==> src/rtl/vga_pkg.sv <==
// rtl/vga_pkg.sv - shared VGA timing defaults and framebuffer geometry
package vga_pkg;

  localparam int DEF_H_ACTIVE = 640;
  localparam int DEF_H_FP     = 16;
  localparam int DEF_H_SYNC   = 96;
  localparam int DEF_H_BP     = 48;
  localparam int DEF_V_ACTIVE = 480;
  localparam int DEF_V_FP     = 10;
  localparam int DEF_V_SYNC   = 2;
  localparam int DEF_V_BP     = 33;

  localparam int DEF_H_TOTAL = DEF_H_ACTIVE + DEF_H_FP + DEF_H_SYNC + DEF_H_BP;
  localparam int DEF_V_TOTAL = DEF_V_ACTIVE + DEF_V_FP + DEF_V_SYNC + DEF_V_BP;

  localparam int DEF_SCALE     = 4;
  localparam int DEF_PIX_WIDTH = 8;

  // Geometry the framebuffer memory instance must agree with.
  localparam int DEF_FB_W    = DEF_H_ACTIVE / DEF_SCALE;
  localparam int DEF_FB_H    = DEF_V_ACTIVE / DEF_SCALE;
  localparam int DEF_FB_SIZE = DEF_FB_W * DEF_FB_H;
  localparam int DEF_FB_AW   = $clog2(DEF_FB_SIZE);

  function automatic bit scale_ok(int scale, int h_active, int v_active);
    return (scale > 0) && ((scale & (scale - 1)) == 0) &&
           (h_active % scale == 0) && (v_active % scale == 0);
  endfunction

endpackage

==> src/rtl/vga_timing_counter.sv <==
// rtl/vga_timing_counter.sv - one raster axis: wrapping counter with active and sync flags
module vga_timing_counter
  import vga_pkg::*;
#(
  parameter int ACTIVE = DEF_H_ACTIVE,
  parameter int FP     = DEF_H_FP,
  parameter int SYNC   = DEF_H_SYNC,
  parameter int BP     = DEF_H_BP,
  localparam int TOTAL = ACTIVE + FP + SYNC + BP,
  localparam int W     = $clog2(TOTAL)
) (
  input  logic         clk,
  input  logic         rst_n,
  input  logic         ce,
  output logic [W-1:0] cnt,
  output logic         active,
  output logic         sync,
  output logic         last
);

  localparam logic [W-1:0] C_ACT  = W'(ACTIVE);
  localparam logic [W-1:0] C_SS   = W'(ACTIVE + FP);
  localparam logic [W-1:0] C_SE   = W'(ACTIVE + FP + SYNC);
  localparam logic [W-1:0] C_LAST = W'(TOTAL - 1);

  always_ff @(posedge clk or negedge rst_n) begin
    if (!rst_n) begin
      cnt <= '0;
    end else if (ce) begin
      cnt <= last ? '0 : cnt + 1'b1;
    end
  end

  assign last   = (cnt == C_LAST);
  assign active = (cnt < C_ACT);
  assign sync   = (cnt >= C_SS) && (cnt < C_SE);

endmodule

==> src/rtl/vga_scanout.sv <==
// rtl/vga_scanout.sv - VGA raster scan-out with SCALExSCALE pixel replication from a framebuffer
module vga_scanout
  import vga_pkg::*;
#(
  parameter int   H_ACTIVE  = DEF_H_ACTIVE,
  parameter int   H_FP      = DEF_H_FP,
  parameter int   H_SYNC    = DEF_H_SYNC,
  parameter int   H_BP      = DEF_H_BP,
  parameter int   V_ACTIVE  = DEF_V_ACTIVE,
  parameter int   V_FP      = DEF_V_FP,
  parameter int   V_SYNC    = DEF_V_SYNC,
  parameter int   V_BP      = DEF_V_BP,
  parameter logic SYNC_POL  = 1'b0,
  parameter int   SCALE     = DEF_SCALE,
  parameter int   PIX_WIDTH = DEF_PIX_WIDTH,
  parameter int   FB_SIZE   = (H_ACTIVE / SCALE) * (V_ACTIVE / SCALE),
  localparam int  AW        = $clog2(FB_SIZE)
) (
  input  logic                 clk,
  input  logic                 rst_n,
  input  logic                 pix_ce,
  output logic [AW-1:0]        fb_addr,
  input  logic [PIX_WIDTH-1:0] fb_data,
  output logic [PIX_WIDTH-1:0] rgb,
  output logic                 hsync,
  output logic                 vsync,
  output logic                 de,
  output logic                 frame_start
);

  localparam int H_TOTAL = H_ACTIVE + H_FP + H_SYNC + H_BP;
  localparam int V_TOTAL = V_ACTIVE + V_FP + V_SYNC + V_BP;
  localparam int HW      = $clog2(H_TOTAL);
  localparam int VW      = $clog2(V_TOTAL);
  localparam int SHIFT   = $clog2(SCALE);

  localparam logic [VW-1:0] V_MASK     = VW'(SCALE - 1);
  localparam logic [VW-1:0] V_LAST_ROW = VW'(V_ACTIVE - 1);
  localparam logic [AW-1:0] ROW_STEP   = AW'(H_ACTIVE / SCALE);

  if (!scale_ok(SCALE, H_ACTIVE, V_ACTIVE)) begin : g_bad_scale
    $error("vga_scanout: SCALE must be a power of two dividing H_ACTIVE and V_ACTIVE");
  end

  logic [HW-1:0] h_cnt, h_shift;
  logic [VW-1:0] v_cnt;
  logic          h_act, h_sync, h_last;
  logic          v_act, v_sync, v_last;
  logic          v_ce;
  logic [AW-1:0] row_base;
  logic          de_s1, hs_s1, vs_s1, fs_s1;

  assign v_ce    = pix_ce & h_last;
  assign h_shift = h_cnt >> SHIFT;

  vga_timing_counter #(
    .ACTIVE(H_ACTIVE), .FP(H_FP), .SYNC(H_SYNC), .BP(H_BP)
  ) u_h_axis (
    .clk(clk), .rst_n(rst_n), .ce(pix_ce),
    .cnt(h_cnt), .active(h_act), .sync(h_sync), .last(h_last)
  );

  vga_timing_counter #(
    .ACTIVE(V_ACTIVE), .FP(V_FP), .SYNC(V_SYNC), .BP(V_BP)
  ) u_v_axis (
    .clk(clk), .rst_n(rst_n), .ce(v_ce),
    .cnt(v_cnt), .active(v_act), .sync(v_sync), .last(v_last)
  );

  // Row base tracks fb_y*(H_ACTIVE/SCALE); it stops at the last visible row.
  always_ff @(posedge clk or negedge rst_n) begin
    if (!rst_n) begin
      row_base <= '0;
    end else if (v_ce) begin
      if (v_last) begin
        row_base <= '0;
      end else if (((v_cnt & V_MASK) == V_MASK) && (v_cnt < V_LAST_ROW)) begin
        row_base <= row_base + ROW_STEP;
      end
    end
  end

  // Stage 1 drives the memory address; stage 2 captures the returned word.
  always_ff @(posedge clk or negedge rst_n) begin
    if (!rst_n) begin
      fb_addr     <= '0;
      de_s1       <= 1'b0;
      hs_s1       <= 1'b0;
      vs_s1       <= 1'b0;
      fs_s1       <= 1'b0;
      rgb         <= '0;
      de          <= 1'b0;
      hsync       <= ~SYNC_POL;
      vsync       <= ~SYNC_POL;
      frame_start <= 1'b0;
    end else if (pix_ce) begin
      fb_addr     <= (h_act && v_act) ? row_base + AW'(h_shift) : '0;
      de_s1       <= h_act && v_act;
      hs_s1       <= h_sync;
      vs_s1       <= v_sync;
      fs_s1       <= (h_cnt == '0) && (v_cnt == '0);
      rgb         <= de_s1 ? fb_data : '0;
      de          <= de_s1;
      hsync       <= hs_s1 ? SYNC_POL : ~SYNC_POL;
      vsync       <= vs_s1 ? SYNC_POL : ~SYNC_POL;
      frame_start <= fs_s1;
    end
  end

endmodule

==> config.mk <==
export PLATFORM = asap7
export DESIGN_NAME = vga_scanout
export DESIGN_NICKNAME = d
export VERILOG_FILES = /design/src/rtl/vga_pkg.sv /design/src/rtl/vga_timing_counter.sv /design/src/rtl/vga_scanout.sv
export SDC_FILE = /design/constraint.sdc
export NUM_CORES = 1
export LEC_CHECK = 0
export BUFFER_PORTS_ARGS = -buffer_cell BUFx2_ASAP7_75t_R
export CAP_MARGIN = 5
export CORE_MARGIN = 1
export CORE_UTILIZATION = 45
export CORNER = BC
export DETAILED_ROUTE_END_ITERATION = 8
export PLACE_DENSITY_LB_ADDON = 0.3
export SKIP_CTS_REPAIR_TIMING = 1
export SLEW_MARGIN = 10
export SYNTH_ARGS = -nofsm -noshare
export SYNTH_HDL_FRONTEND = slang
export SYNTH_SLANG_ARGS = --single-unit
==> constraint.sdc <==
# times in ps, capacitances in fF
create_clock -name clk -period 250 [get_ports clk]
set_clock_uncertainty 5 [all_clocks]
set_input_delay 25 -clock clk [delete_from_list [all_inputs] [get_ports clk]]
set_output_delay 25 -clock clk [all_outputs]
set_load 10 [all_outputs]
# Word-level counts from Yosys, hierarchy flattened
# Cells that the tools add are included.
dict set report totals {
  regBits 66
  latchBits 0
  ramBits 0
  rom_bits 0
  input_bits 11
  output_inout_bits 27
  wordCells 45
  memories 0
}
dict set report classes {
  addsub 4
  n_mul 0
  div_mod_pow 0
  n_lt_le_gt_ge 7
  eq_ne 3
  shift 0
  n_mux 8
  n_bitwise 1
  reduce_logical 9
}
# cell n
set op_table {}
lappend op_table {{15-bit 2-to-1 mux} 3}
lappend op_table {{10-bit by 9-bit less-than comparator with 1-bit output (second input constant)} 3}
lappend op_table {{10-bit by 1-bit adder with 10-bit output (second input constant)} 2}
lappend op_table {{10-bit equality test (second input constant)} 2}
lappend op_table {{10-bit zero test} 2}
lappend op_table {{10-bit less-than comparator (second input constant)} 2}
lappend op_table {{10-bit 2-to-1 mux} 2}
lappend op_table {{15-bit by 8-bit adder with 15-bit output} 1}
lappend op_table {{15-bit by 8-bit adder with 15-bit output (second input constant)} 1}
lappend op_table {{10-bit greater-or-equal comparator (second input constant)} 1}
lappend op_table {{10-bit by 9-bit greater-or-equal comparator with 1-bit output (second input constant)} 1}
lappend op_table {{8-bit 2-to-1 mux} 1}
lappend op_table {{1-bit logical AND} 5}
lappend op_table {{2-bit equality test (second input constant)} 1}
lappend op_table {{1-bit 2-to-1 mux} 2}
lappend op_table {{2-bit AND reduction} 1}
lappend op_table {{2-bit nonzero test} 1}
lappend op_table {{1-bit bitwise AND} 1}

# Longest topological paths before layout
# Gate-level depths: netlist of run 1.
dict set report logic_depth {
  ltp_word 4
  mapped_depth 7
  ltp_nobuf 5
}

# Hierarchy
# Synthesis of run 1 repeated with hierarchy kept, for this count alone.
dict set report hier_totals {
  hier_cells 336
  area_unflattened_um2 48.070
}
# mod instances cells_each area_each_um2 seq_area_each_um2
set modules_own_cells {}
lappend modules_own_cells {vga_scanout 1 224 31.726 15.542}
lappend modules_own_cells {{vga_timing_counter (u_h_axis)} 1 55 8.223 3.791}
lappend modules_own_cells {{vga_timing_counter (u_v_axis)} 1 57 8.121 3.791}

# Least setup slack after synthesis of run 1
# OpenSTA, ideal clock, no wires.
dict set report synth_path {
  path_type {flip-flop to flip-flop}
  from {reg u_h_axis.cnt[8]}
  to {reg u_v_axis.cnt[8]}
  setup_time_ps 14.7
  t_arrival_ps 189.5
  required_ps 230.3
  slack_ps 40.8
  path_stages_with_launch 7
  n_path_buf 1
  synth_period_minus_slack_ps 209.2
  cell_sequence {DFFASRHQNx1 -> BUFx6f -> OR3x1 -> OR3x2 -> OR4x1 -> OR3x1 -> XOR2x2}
}
dict set report synth_between {
  elab_chain_len 2
}
# element line
set synth_lines {}
lappend synth_lines {{from (decl)} vga_timing_counter.sv:15} ;# output logic [W-1:0] cnt,
lappend synth_lines {{from (signal assigned)} vga_timing_counter.sv:30} ;# cnt <= last ? '0 : cnt + 1'b1;
lappend synth_lines {{10-bit equality test} vga_timing_counter.sv:34} ;# assign last = (cnt == C_LAST);
lappend synth_lines {{1-bit bitwise AND} vga_scanout.sv:53} ;# assign v_ce = pix_ce & h_last;
lappend synth_lines {{to (signal assigned)} vga_timing_counter.sv:30}
lappend synth_lines {{to (decl)} vga_timing_counter.sv:15}
# No other way between the ends.
# A chain may end at the register's enable or synchronous reset.

# Worst setup path after layout of run 1
dict set report layout_path {
  from {reg u_h_axis.cnt[0]}
  to {reg row_base[10]}
}
dict set report layout_between {
  elab_chain_len 3
}
# element line
set layout_lines {}
lappend layout_lines {{10-bit equality test} vga_timing_counter.sv:34}
lappend layout_lines {{1-bit bitwise AND} vga_scanout.sv:53}
lappend layout_lines {{2-bit AND reduction (no line)} --}
lappend layout_lines {{to (signal assigned)} vga_scanout.sv:78} ;# row_base <= row_base + ROW_STEP;
lappend layout_lines {{to (decl)} vga_scanout.sv:50} ;# logic [AW-1:0] row_base;
# No other way between the ends.

==> summary.md, run 1 <==
| Metric | Value |
|---|---|
| Status | complete, no violations |
| Final setup fails | 0 |
| Setup WS post-layout | 31.3 ps |
| Most frequent cells in the layout | 61 x DFFASRHQNx1, 61 x TIEHIx1, 56 x BUFx2 |
| Clock buffer count from CTS | 9 |
| Pin count of the biggest net entering global routing | 33 |
| CP most frequent cell | AND3x1 |
| Critical path's largest stage delay | 54 ps |
| Ports | 38 |
| Synth Flop Type | DFFASRHQNx1 |
| Clk sinks | 61 |
| Pwr dens | 27700 nW/um^2 |
| FF-to-FF Start | u_h_axis.cnt[0]$_DFFE_PN0P_ |
| Critical-path cell list | OR2x4, NOR3x1, AND3x1, AND3x1, AO21x2 |
| Critical Path Source Type | register |
| M3 WL | 398 microns |
| RD Place Congestion | between 0.5 and 0.6 |
| Yosys warnings | 1 |
| WL final | between 800 and 900 microns |
| Worst-skew pair later-pin latency | about 44 ps |
| Fill count | between 500 and 600 |
| Layout area overhead | 18.5% |
| Nets@finish | 436 |
| First-pass GRT wire length | 1320 microns |
| Setup crit end kind | register |
| Dpl ws | 37.3 ps |
| WS Path Type | reg -> reg |
| CP arrival | 244 ps |
| Gate Count Post-Synth | about 310 |
| Initial DRC count | 89 |
| Synth Area per Inst | 0.154 sq um |
| Row count | 37 |
| Hold_ws | 2.31 ps |
| Max Cap Violations | 0 |
| M4 wire length | 76 microns |
| Lkg Pwr | 28.5 nW |
| Post-synth ARST share | 100% |
| Port bufs | 37 |
| Die height | 12.3 microns |
| F_max | 4.57 GHz |
| Vias | 3200 |
| Setup crit start | u_h_axis.cnt[0]$_DFFE_PN0P_ |
| Fin crit period | between 200 and 250 ps |
| Core box area | 102 sq um |
| Relative slew slack | 64.5% |
| Worst-Margin Slew | around 110 ps |
| Clock transition at path regs | 19 ps |
| Post-synthesis cell type count | 36 |
| Bufs on Longest Clock Path | 2 |
| Die area | about 150 sq um |
| Ratio of cells with drive above 1 in the final layout | 30.4% |
| Ant. Diodes | 0 |
| Final period utilization | 87.5% |
| M2 Routed Length | approximately 320 microns |
| CTS Root Cell | BUFx2 |
| RSZ-0062 raised after global routing | false |
| Initial core utilization | 46.6% |
| Final Max Tran Viols | 0 |
| Htree depth | 3 |
| Post-Syn Area | 47.5 sq um |
| Register area share after synthesis | 48.7% |
| GRT Util Overall | 6.83% |
| Chip width | 12.3 microns |
| Total gr overflow | 0 |
| Pwr Total | between 1.5 and 2 mW |
| Endpoints failing hold | 0 |
| Residual DRC | 0 |
| CP required | 275 ps |
| Post-DP HPWL | 609 microns |
| Via/cell ratio | between 6 and 7 |
| Number of global-route vias before repair | 2880 |
| Worst vdd ir | ~10 mV |
| Utilization after layout | approximately 55% |
| Max stage delay cell, worst path | DFFASRHQNx1 |
| Setup TNS | 0 ps |
| TritonCTS clock tree | done |
| Routed length per placed instance | 1.64 microns |
| Drt first pass iters | 2 |
| Final ANT Viol Nets | 0 |
| Worst hold-check path type | in -> async |
| CP max FO | 9 |
| Number of synthesized register bits | 61 |
[synthesized netlist by cell type, types with 3 or more instances]
library cell / n / area [sq um]
XNOR2x2: 12 / 1.92
OA21x2: 11 / 1.12
BUFx2: 6 / 0.437
OAI21x1: 9 / 1.05
AND2x2: 7 / 0.612
DFFASRHQNx1: 61 / 23.1
AO32x1: 9 / 1.05
AND4x1: 5 / 0.510
NOR2x1: 13 / 1.14
XOR2x2: 11 / 1.76
NAND3x1: 4 / 0.642
OR3x1: 12 / 1.05
AO21x1: 18 / 1.57
AND5x1: 3 / 0.350
NAND2x1: 11 / 0.962
OR2x2: 5 / 0.437
AND4x2: 3 / 0.350
AO22x1: 3 / 0.394
OR4x1: 4 / 0.408
BUFx6f: 6 / 0.875
BUFx3: 3 / 0.262
AOI21x1: 8 / 0.933
AND3x1: 23 / 2.01
INVx1: 40 / 1.75
OAI22x1: 6 / 0.875
[critical path: cells and delay by family (launching register included)]
family	cells	cell delay (ps)
compound gates	1	16
flops	1	54
simple gates	4	127
[metal layers]
layer  track usage (%)  vias up  part of all wire [%]
M2                15.6     1765                    39
M1                   -     1216                     -
M6                   0        0                     0
M3                13.3      188                    49
M4                1.89       31                   9.3
M5                2.89        0                   3.0
M7                   0        -                     0
[final timing paths]
path | endpoint | slack (ps) | depth (start not counted)
max reg2reg | row_base[10]$_DFFE_PN0P_ | 31 | 5
min | rgb[7]$_DFFE_PN0P_ | 2 | 2
max | row_base[10]$_DFFE_PN0P_ | 31 | 5
max in group asynchronous | u_v_axis.cnt[5]$_DFFE_PN0P_ | 178 | 3
min in group clk | fb_addr[14]$_DFFE_PN0P_ | 8 | 3
min reg2reg | hs_s1$_DFFE_PN0P_ | 33 | 1
[state kept, by name, summed over array words and instances (netlist names), 8 cells and up]
register and flops:
row_base 10, u_h_axis.cnt 10, fb_addr 15, rgb 8
u_v_axis.cnt 10
[cell type report]
class / instances / area (sq um) / share of cell area [%]
clock buffers: 11 / 0.904 / 1.60
inverters: 41 / 1.87 / 3.31
multi-input cells: 189 / 20.8 / 36.9
flip-flops and latches: 61 / 23.1 / 41.1
well taps: 74 / 2.16 / 3.83
tie cells: 61 / 2.67 / 4.74
repair buffers: 62 / 4.81 / 8.54
[kinds of logic (layout without fill, tap and decap cells)]
| kind of cell | after synthesis | after routing | synth area share, % |
|---|---|---|---|
| compound gates | 69 | 69 | 16.3 |
| xor+xnor | 24 | 24 | 8.13 |
| buf+inv | 57 | 114 | 7.49 |
| flops | 61 | 61 | 48.7 |
| other cells | 1 | 61 | 0.0921 |
| simple gates | 96 | 96 | 19.3 |
[stage by stage]
step	std cells	cell area, sq um
2_1_floorplan	368	50.1
3_3_place_gp	479	54.8
3_5_place_dp	479	54.8
4_1_cts	490	55.7
5_1_grt	499	56.3
6_report	499	56.3
[where the power goes]
| part | leakage, nW | switching [mW] | internal, mW |
|---|---|---|---|
| logic | 20.8 | 0.468 | 0.356 |
| clock network | 0.587 | 0.114 | 0.0706 |
| registers | 7.08 | 0.0859 | 0.465 |
| total | 28.5 | 0.668 | 0.893 |
No activity file was read; power rests on OpenSTA's default activity.
==> run 2, diff against run 1 <==
Settings changed: PLACE_DENSITY set to 0.67, PLACE_DENSITY_LB_ADDON 0.3 to unset.
==> summary.md, run 2 (synthesis gave the netlist of run 1 again) <==
| Metric | Value |
|---|---|
| Status | complete, no violations |
| Via/cell ratio | 6.47 (+0.88%) |
| Nets@finish | 437 (+0.23%) |
| RD Place Congestion | 0.578 (+0.52%) |
| Endpoints failing hold | 0 (unchanged) |
| Clk sinks | 61 (unchanged) |
| Setup crit start | u_h_axis.cnt[9]$_DFFE_PN0P_ |
| Worst vdd ir | 10.1 mV (-0.90%) |
| TritonCTS clock tree | done |
| Die height | 12.3 microns (unchanged) |
| Critical path's largest stage delay | 61 ps (+7 ps) |
| Htree depth | 3 (unchanged) |
| RSZ-0062 raised after global routing | false |
| Relative slew slack | 65.6% (+1.1 points) |
| CP bufs+invs | 0 (unchanged) |
| Clock buffer count from CTS | 9 (unchanged) |
| First-pass GRT wire length | 1380 microns (+4.3%) |
| Critical-path cell list | NOR2x1, AND4x2, AND3x1, AND3x1, AO21x2 |
| Final Max Tran Viols | 0 (unchanged) |
| Final setup fails | 0 (unchanged) |
| Ports | 38 (unchanged) |
| Pin count of the biggest net entering global routing | 33 (unchanged) |
| CP most frequent cell | AND3x1 |
| Layout area overhead | 20.2% |
| Bufs on Longest Clock Path | 2 (unchanged) |
| GRT Util Overall | 7.04% (+0.21 points) |
| Max stage delay cell, worst path | DFFASRHQNx1 |
| Clock transition at path regs | 24 ps (+5 ps) |
| Number of global-route vias before repair | 2851 (-1.0%) |
| Worst-skew pair later-pin latency | 45 ps (about the same) |
| Post-DP HPWL | 621 microns (+2.0%) |
| Pwr Total | 1.64 mW (+5.3%) |
| Setup crit end kind | register |
| Initial core utilization | 46.6% (unchanged) |
| Worst hold-check path type | in -> async |
| Port bufs | 37 (unchanged) |
| Initial DRC count | 41 (-54%) |
| WL final | 842 microns (+2.7%) |
| Core box area | 102 sq um (unchanged) |
| Most flops, register | fb_addr |
| Lkg Pwr | 29.2 nW (+2.6%) |
| Chip width | 12.3 microns (unchanged) |
| WS Path Type | reg -> reg |
| CTS Root Cell | BUFx2 |
| Worst-Margin Slew | 110 ps (-3.55 ps) |
| Top delay family on crit path | simple AND/OR/NAND/NOR gates |
| Routed length per placed instance | 1.67 microns (+1.5%) |
| Most frequent cells in the layout | 61 x DFFASRHQNx1, 61 x TIEHIx1, 57 x BUFx2 |
| Row count | 37 (unchanged) |
| Ratio of cells with drive above 1 in the final layout | 31.3% (+0.97 points) |
| F_max | 4.54 GHz (-0.72%) |
| Ant. Diodes | 0 (unchanged) |
| Vias | 3267 (+2.1%) |
| Largest register FFs | 15 (unchanged) |
| Max Cap Violations | 0 (unchanged) |
| Die area | 151 sq um (unchanged) |
| CP arrival | 247 ps (+3 ps) |
| CP required | 277 ps (about the same) |
| Final ANT Viol Nets | 0 (unchanged) |
| Critical Path Source Type | register |
| Residual DRC | 0 (unchanged) |
| Setup TNS | 0 ps (unchanged) |
| FF-to-FF Start | u_h_axis.cnt[9]$_DFFE_PN0P_ |
| Fin crit period | 220 ps (+1.58 ps) |
| CP max FO | 9 (unchanged) |
| Total gr overflow | 0 (unchanged) |
| Final period utilization | 88.1% (+0.63 points) |
| Drt first pass iters | 2 (unchanged) |
| Pwr dens | 28800 nW/um^2 (+3.8%) |
[run 2: cell count changes in the layout (fill, tap and decap cells not counted), sizes merged]
cell and change:
BUF +4, INV +2
[run 2: routing by layer]
layer	share of wire (%)	routed length, microns	GRT usage, %
M2	40	333	16.8
M3	49	413	13.6
M4	9.4	79	2.45
M5	1.9	16	1.79
M6	0	0	0
M7	0	0	0
[run 2: cell type report]
cell class,instances,area (sq um)
clock inverters,2,0.160
repair buffers,63,4.90
inverters,41,1.87
flip-flops and latches,61,23.1
tie cells,61,2.67
fillers,538,44.8
clock buffers,14,1.44
multi-input cells,189,20.8
well taps,74,2.16
[run 2: report_power, final]
part	switching, mW	total (mW)	internal [mW]
sequential	0.0856	0.550	0.465
combinational	0.468	0.825	0.357
clock	0.134	0.268	0.134
total	0.688	1.64	0.955
[run 2: worst paths after layout]
kind | end | slack, ps | depth (start not counted)
setup / recovery | row_base[10]$_DFFE_PN0P_ | 30 | 5
hold / removal | rgb[7]$_DFFE_PN0P_ | 1 | 2
setup reg to reg | row_base[10]$_DFFE_PN0P_ | 30 | 5
hold reg to reg | hs_s1$_DFFE_PN0P_ | 33 | 1
max in group asynchronous | fb_addr[2]$_DFFE_PN0P_ | 173 | 3
min in group clk | fb_addr[13]$_DFFE_PN0P_ | 5 | 3
[run 2: stage by stage]
step	util, %	area (sq um)	std cells	setup slack, ps	hold slack [ps]
2_1_floorplan	-	50.1	368	40.8	-5.79
3_3_place_gp	53.8	54.9	480	37.8	32.7
3_5_place_dp	53.8	54.9	480	37.2	33.0
4_1_cts	55.4	56.5	496	32.4	-9.32
5_1_grt	56.0	57.1	505	24.9	2.38
6_report	56.0	57.1	505	29.8	1.07
==> run 3, diff against run 2 <==
Settings changed: CORE_UTILIZATION 45 to 60, CTS_BUF_LIST set to BUFx8_ASAP7_75t_R, PLACE_DENSITY 0.67 to 0.85.
==> summary.md, run 3 (synthesis gave the netlist of run 1 again) <==
| Metric | Value |
|---|---|
| Chip width | 10.9 microns (-11%) |
| Die height | 10.9 microns (-11%) |
| M2 Routed Length | 306 microns (-8.1%) |
| WL final | 826 microns (-1.9%) |
| Clock buffer count from CTS | 9 (unchanged) |
| Row count | 32 (-14%) |
| Initial core utilization | 62.1% (+15 points) |
| Port bufs | 37 (unchanged) |
| Fill count | 384 (-29%) |
| Pin count of the biggest net entering global routing | 32 (-3.0%) |
| CP max FO | 6 (-3) |
| Pwr dens | 30400 nW/um^2 (+5.6%) |
| Core box area | 76.5 sq um (-25%) |
| Final setup fails | 0 (unchanged) |
| TritonCTS clock tree | done |
| GRT Util Overall | 8.90% (+1.9 points) |
| Drt first pass iters | 4 (+2) |
| Ratio of cells with drive above 1 in the final layout | 29.7% (-1.6 points) |
| Total gr overflow | 0 (unchanged) |
| Register Area | 23.1 sq um (unchanged) |
| Lkg Pwr | 29.3 nW (+0.36%) |
| Relative slew slack | 63.9% (-1.8 points) |
| RSZ-0062 raised after global routing | false |
| M3 WL | 409 microns (-0.97%) |
| Critical Path Source Type | register |
| Most flops, register | fb_addr |
| Most frequent cells in the layout | 61 x DFFASRHQNx1, 61 x TIEHIx1, 40 x INVx1 |
| Setup crit end kind | register |
| WS Path Type | reg -> reg |
| Largest register FFs | 15 (unchanged) |
| Final Max Tran Viols | 0 (unchanged) |
| Post-DP HPWL | 607 microns (-2.3%) |
| Clk sinks | 61 (unchanged) |
| CTS Root Cell | BUFx8 |
| Die area | 119 sq um (-21%) |
| M4 wire length | 92 microns (+16%) |
| Ports | 38 (unchanged) |
| Worst-skew pair later-pin latency | 40 ps (-5 ps) |
| Endpoints failing hold | 0 (unchanged) |
| F_max | 4.61 GHz (+1.6%) |
| Worst hold-check path type | in -> reg |
| Fin crit period | 217 ps (-3.39 ps) |
| Number of global-route vias before repair | 2953 (+3.6%) |
| First-pass GRT wire length | 1390 microns (+1.0%) |
| Via/cell ratio | 6.72 (+3.9%) |
| Initial DRC count | 76 (+85%) |
| Area occupied by multi-input gates | 20.8 sq um (unchanged) |
| Setup TNS | 0 ps (unchanged) |
| Max Cap Violations | 0 (unchanged) |
| Final ANT Viol Nets | 0 (unchanged) |
| Worst-Margin Slew | 116 ps (+5.61 ps) |
| Vias | 3259 (-0.24%) |
| Residual DRC | 0 (unchanged) |
| Nets@finish | 428 (-2.1%) |
| Clock transition at path regs | 11 ps (-12 ps) |
| CP required | 271 ps (-6 ps) |
| Ant. Diodes | 0 (unchanged) |
| Final period utilization | 86.7% (-1.4 points) |
| Bufs on Longest Clock Path | 2 (unchanged) |
| RD Place Congestion | 0.594 (+2.8%) |
| Layout area overhead | 19.3% |
| Htree depth | 3 (unchanged) |
| CP arrival | 238 ps (-9 ps) |
| Routed length per placed instance | 1.70 microns (+2.1%) |
| Worst vdd ir | 7.05 mV (-30%) |
| Status | complete, no violations |
| Hold_ws | 1.68 ps (+0.615 ps) |
run 3: cell types whose count changed in the layout (fill, tap and decap cells not counted), moves of 2 or more:
cell	delta
BUFx12	-2
BUFx8	+10
INVx3	+2
BUFx2	-19
run 3: metal layers:
layer  GRT usage (%)  share of wire [%]
M7                 0                  0
M6                 0                  0
M5              2.19                2.2
M4              2.98                 11
M3              16.6                 50
M2              22.0                 37
run 3: stage by stage:
| step | utilization, % | setup slack, ps | power, mW | area (sq um) | instances |
|---|---|---|---|---|---|
| 6_report | 74.1 | 33.2 | 1.72 | 56.7 | 485 |
| 5_1_grt | 74.1 | 29.9 | 1.77 | 56.7 | 485 |
| 4_1_cts | 74.0 | 33.3 | 1.72 | 56.6 | 484 |
| 3_5_place_dp | 71.1 | 34.9 | 1.38 | 54.4 | 469 |
| 3_3_place_gp | 71.1 | 36.9 | 1.37 | 54.4 | 469 |
| 2_1_floorplan | - | 40.8 | 1.26 | 50.1 | 368 |
run 3: final timing paths:
path / from / cells past startpoint / slack, ps / endpoint
min in group asynchronous: rst_n / 2 / 3 / row_base[13]$_DFFE_PN0P_
worst min register to register: fb_addr[0]$_DFFE_PN0P_ / 1 / 34 / fb_addr[0]$_DFFE_PN0P_
worst max register to register: u_h_axis.cnt[8]$_DFFE_PN0P_ / 6 / 33 / fb_addr[14]$_DFFE_PN0P_
worst min-delay path: fb_data[0] / 3 / 2 / rgb[0]$_DFFE_PN0P_
max in group asynchronous: rst_n / 3 / 167 / row_base[7]$_DFFE_PN0P_
worst max-delay path: u_h_axis.cnt[8]$_DFFE_PN0P_ / 6 / 33 / fb_addr[14]$_DFFE_PN0P_
run 3: critical path, stage by stage (launching register included):
cell and delay, ps:
DFFASRHQNx1 55, BUFx3 24, OA22x2 20, OA22x2 25
OR4x1 31, XOR2x2 26, AO32x1 17
run 3: power by group:
part / switching (mW) / internal, mW
sequential: 0.0896 / 0.469
clock: 0.141 / 0.205
combinational: 0.466 / 0.352
run 3: area by class of cell:
class	instances	area share [%]
clock buffers	11	3.40
clock inverters	4	0.489
inverters	41	3.29
multi-input cells	189	36.7
flip-flops and latches	61	40.8
well taps	64	3.29
tie cells	61	4.71
repair buffers	54	7.36
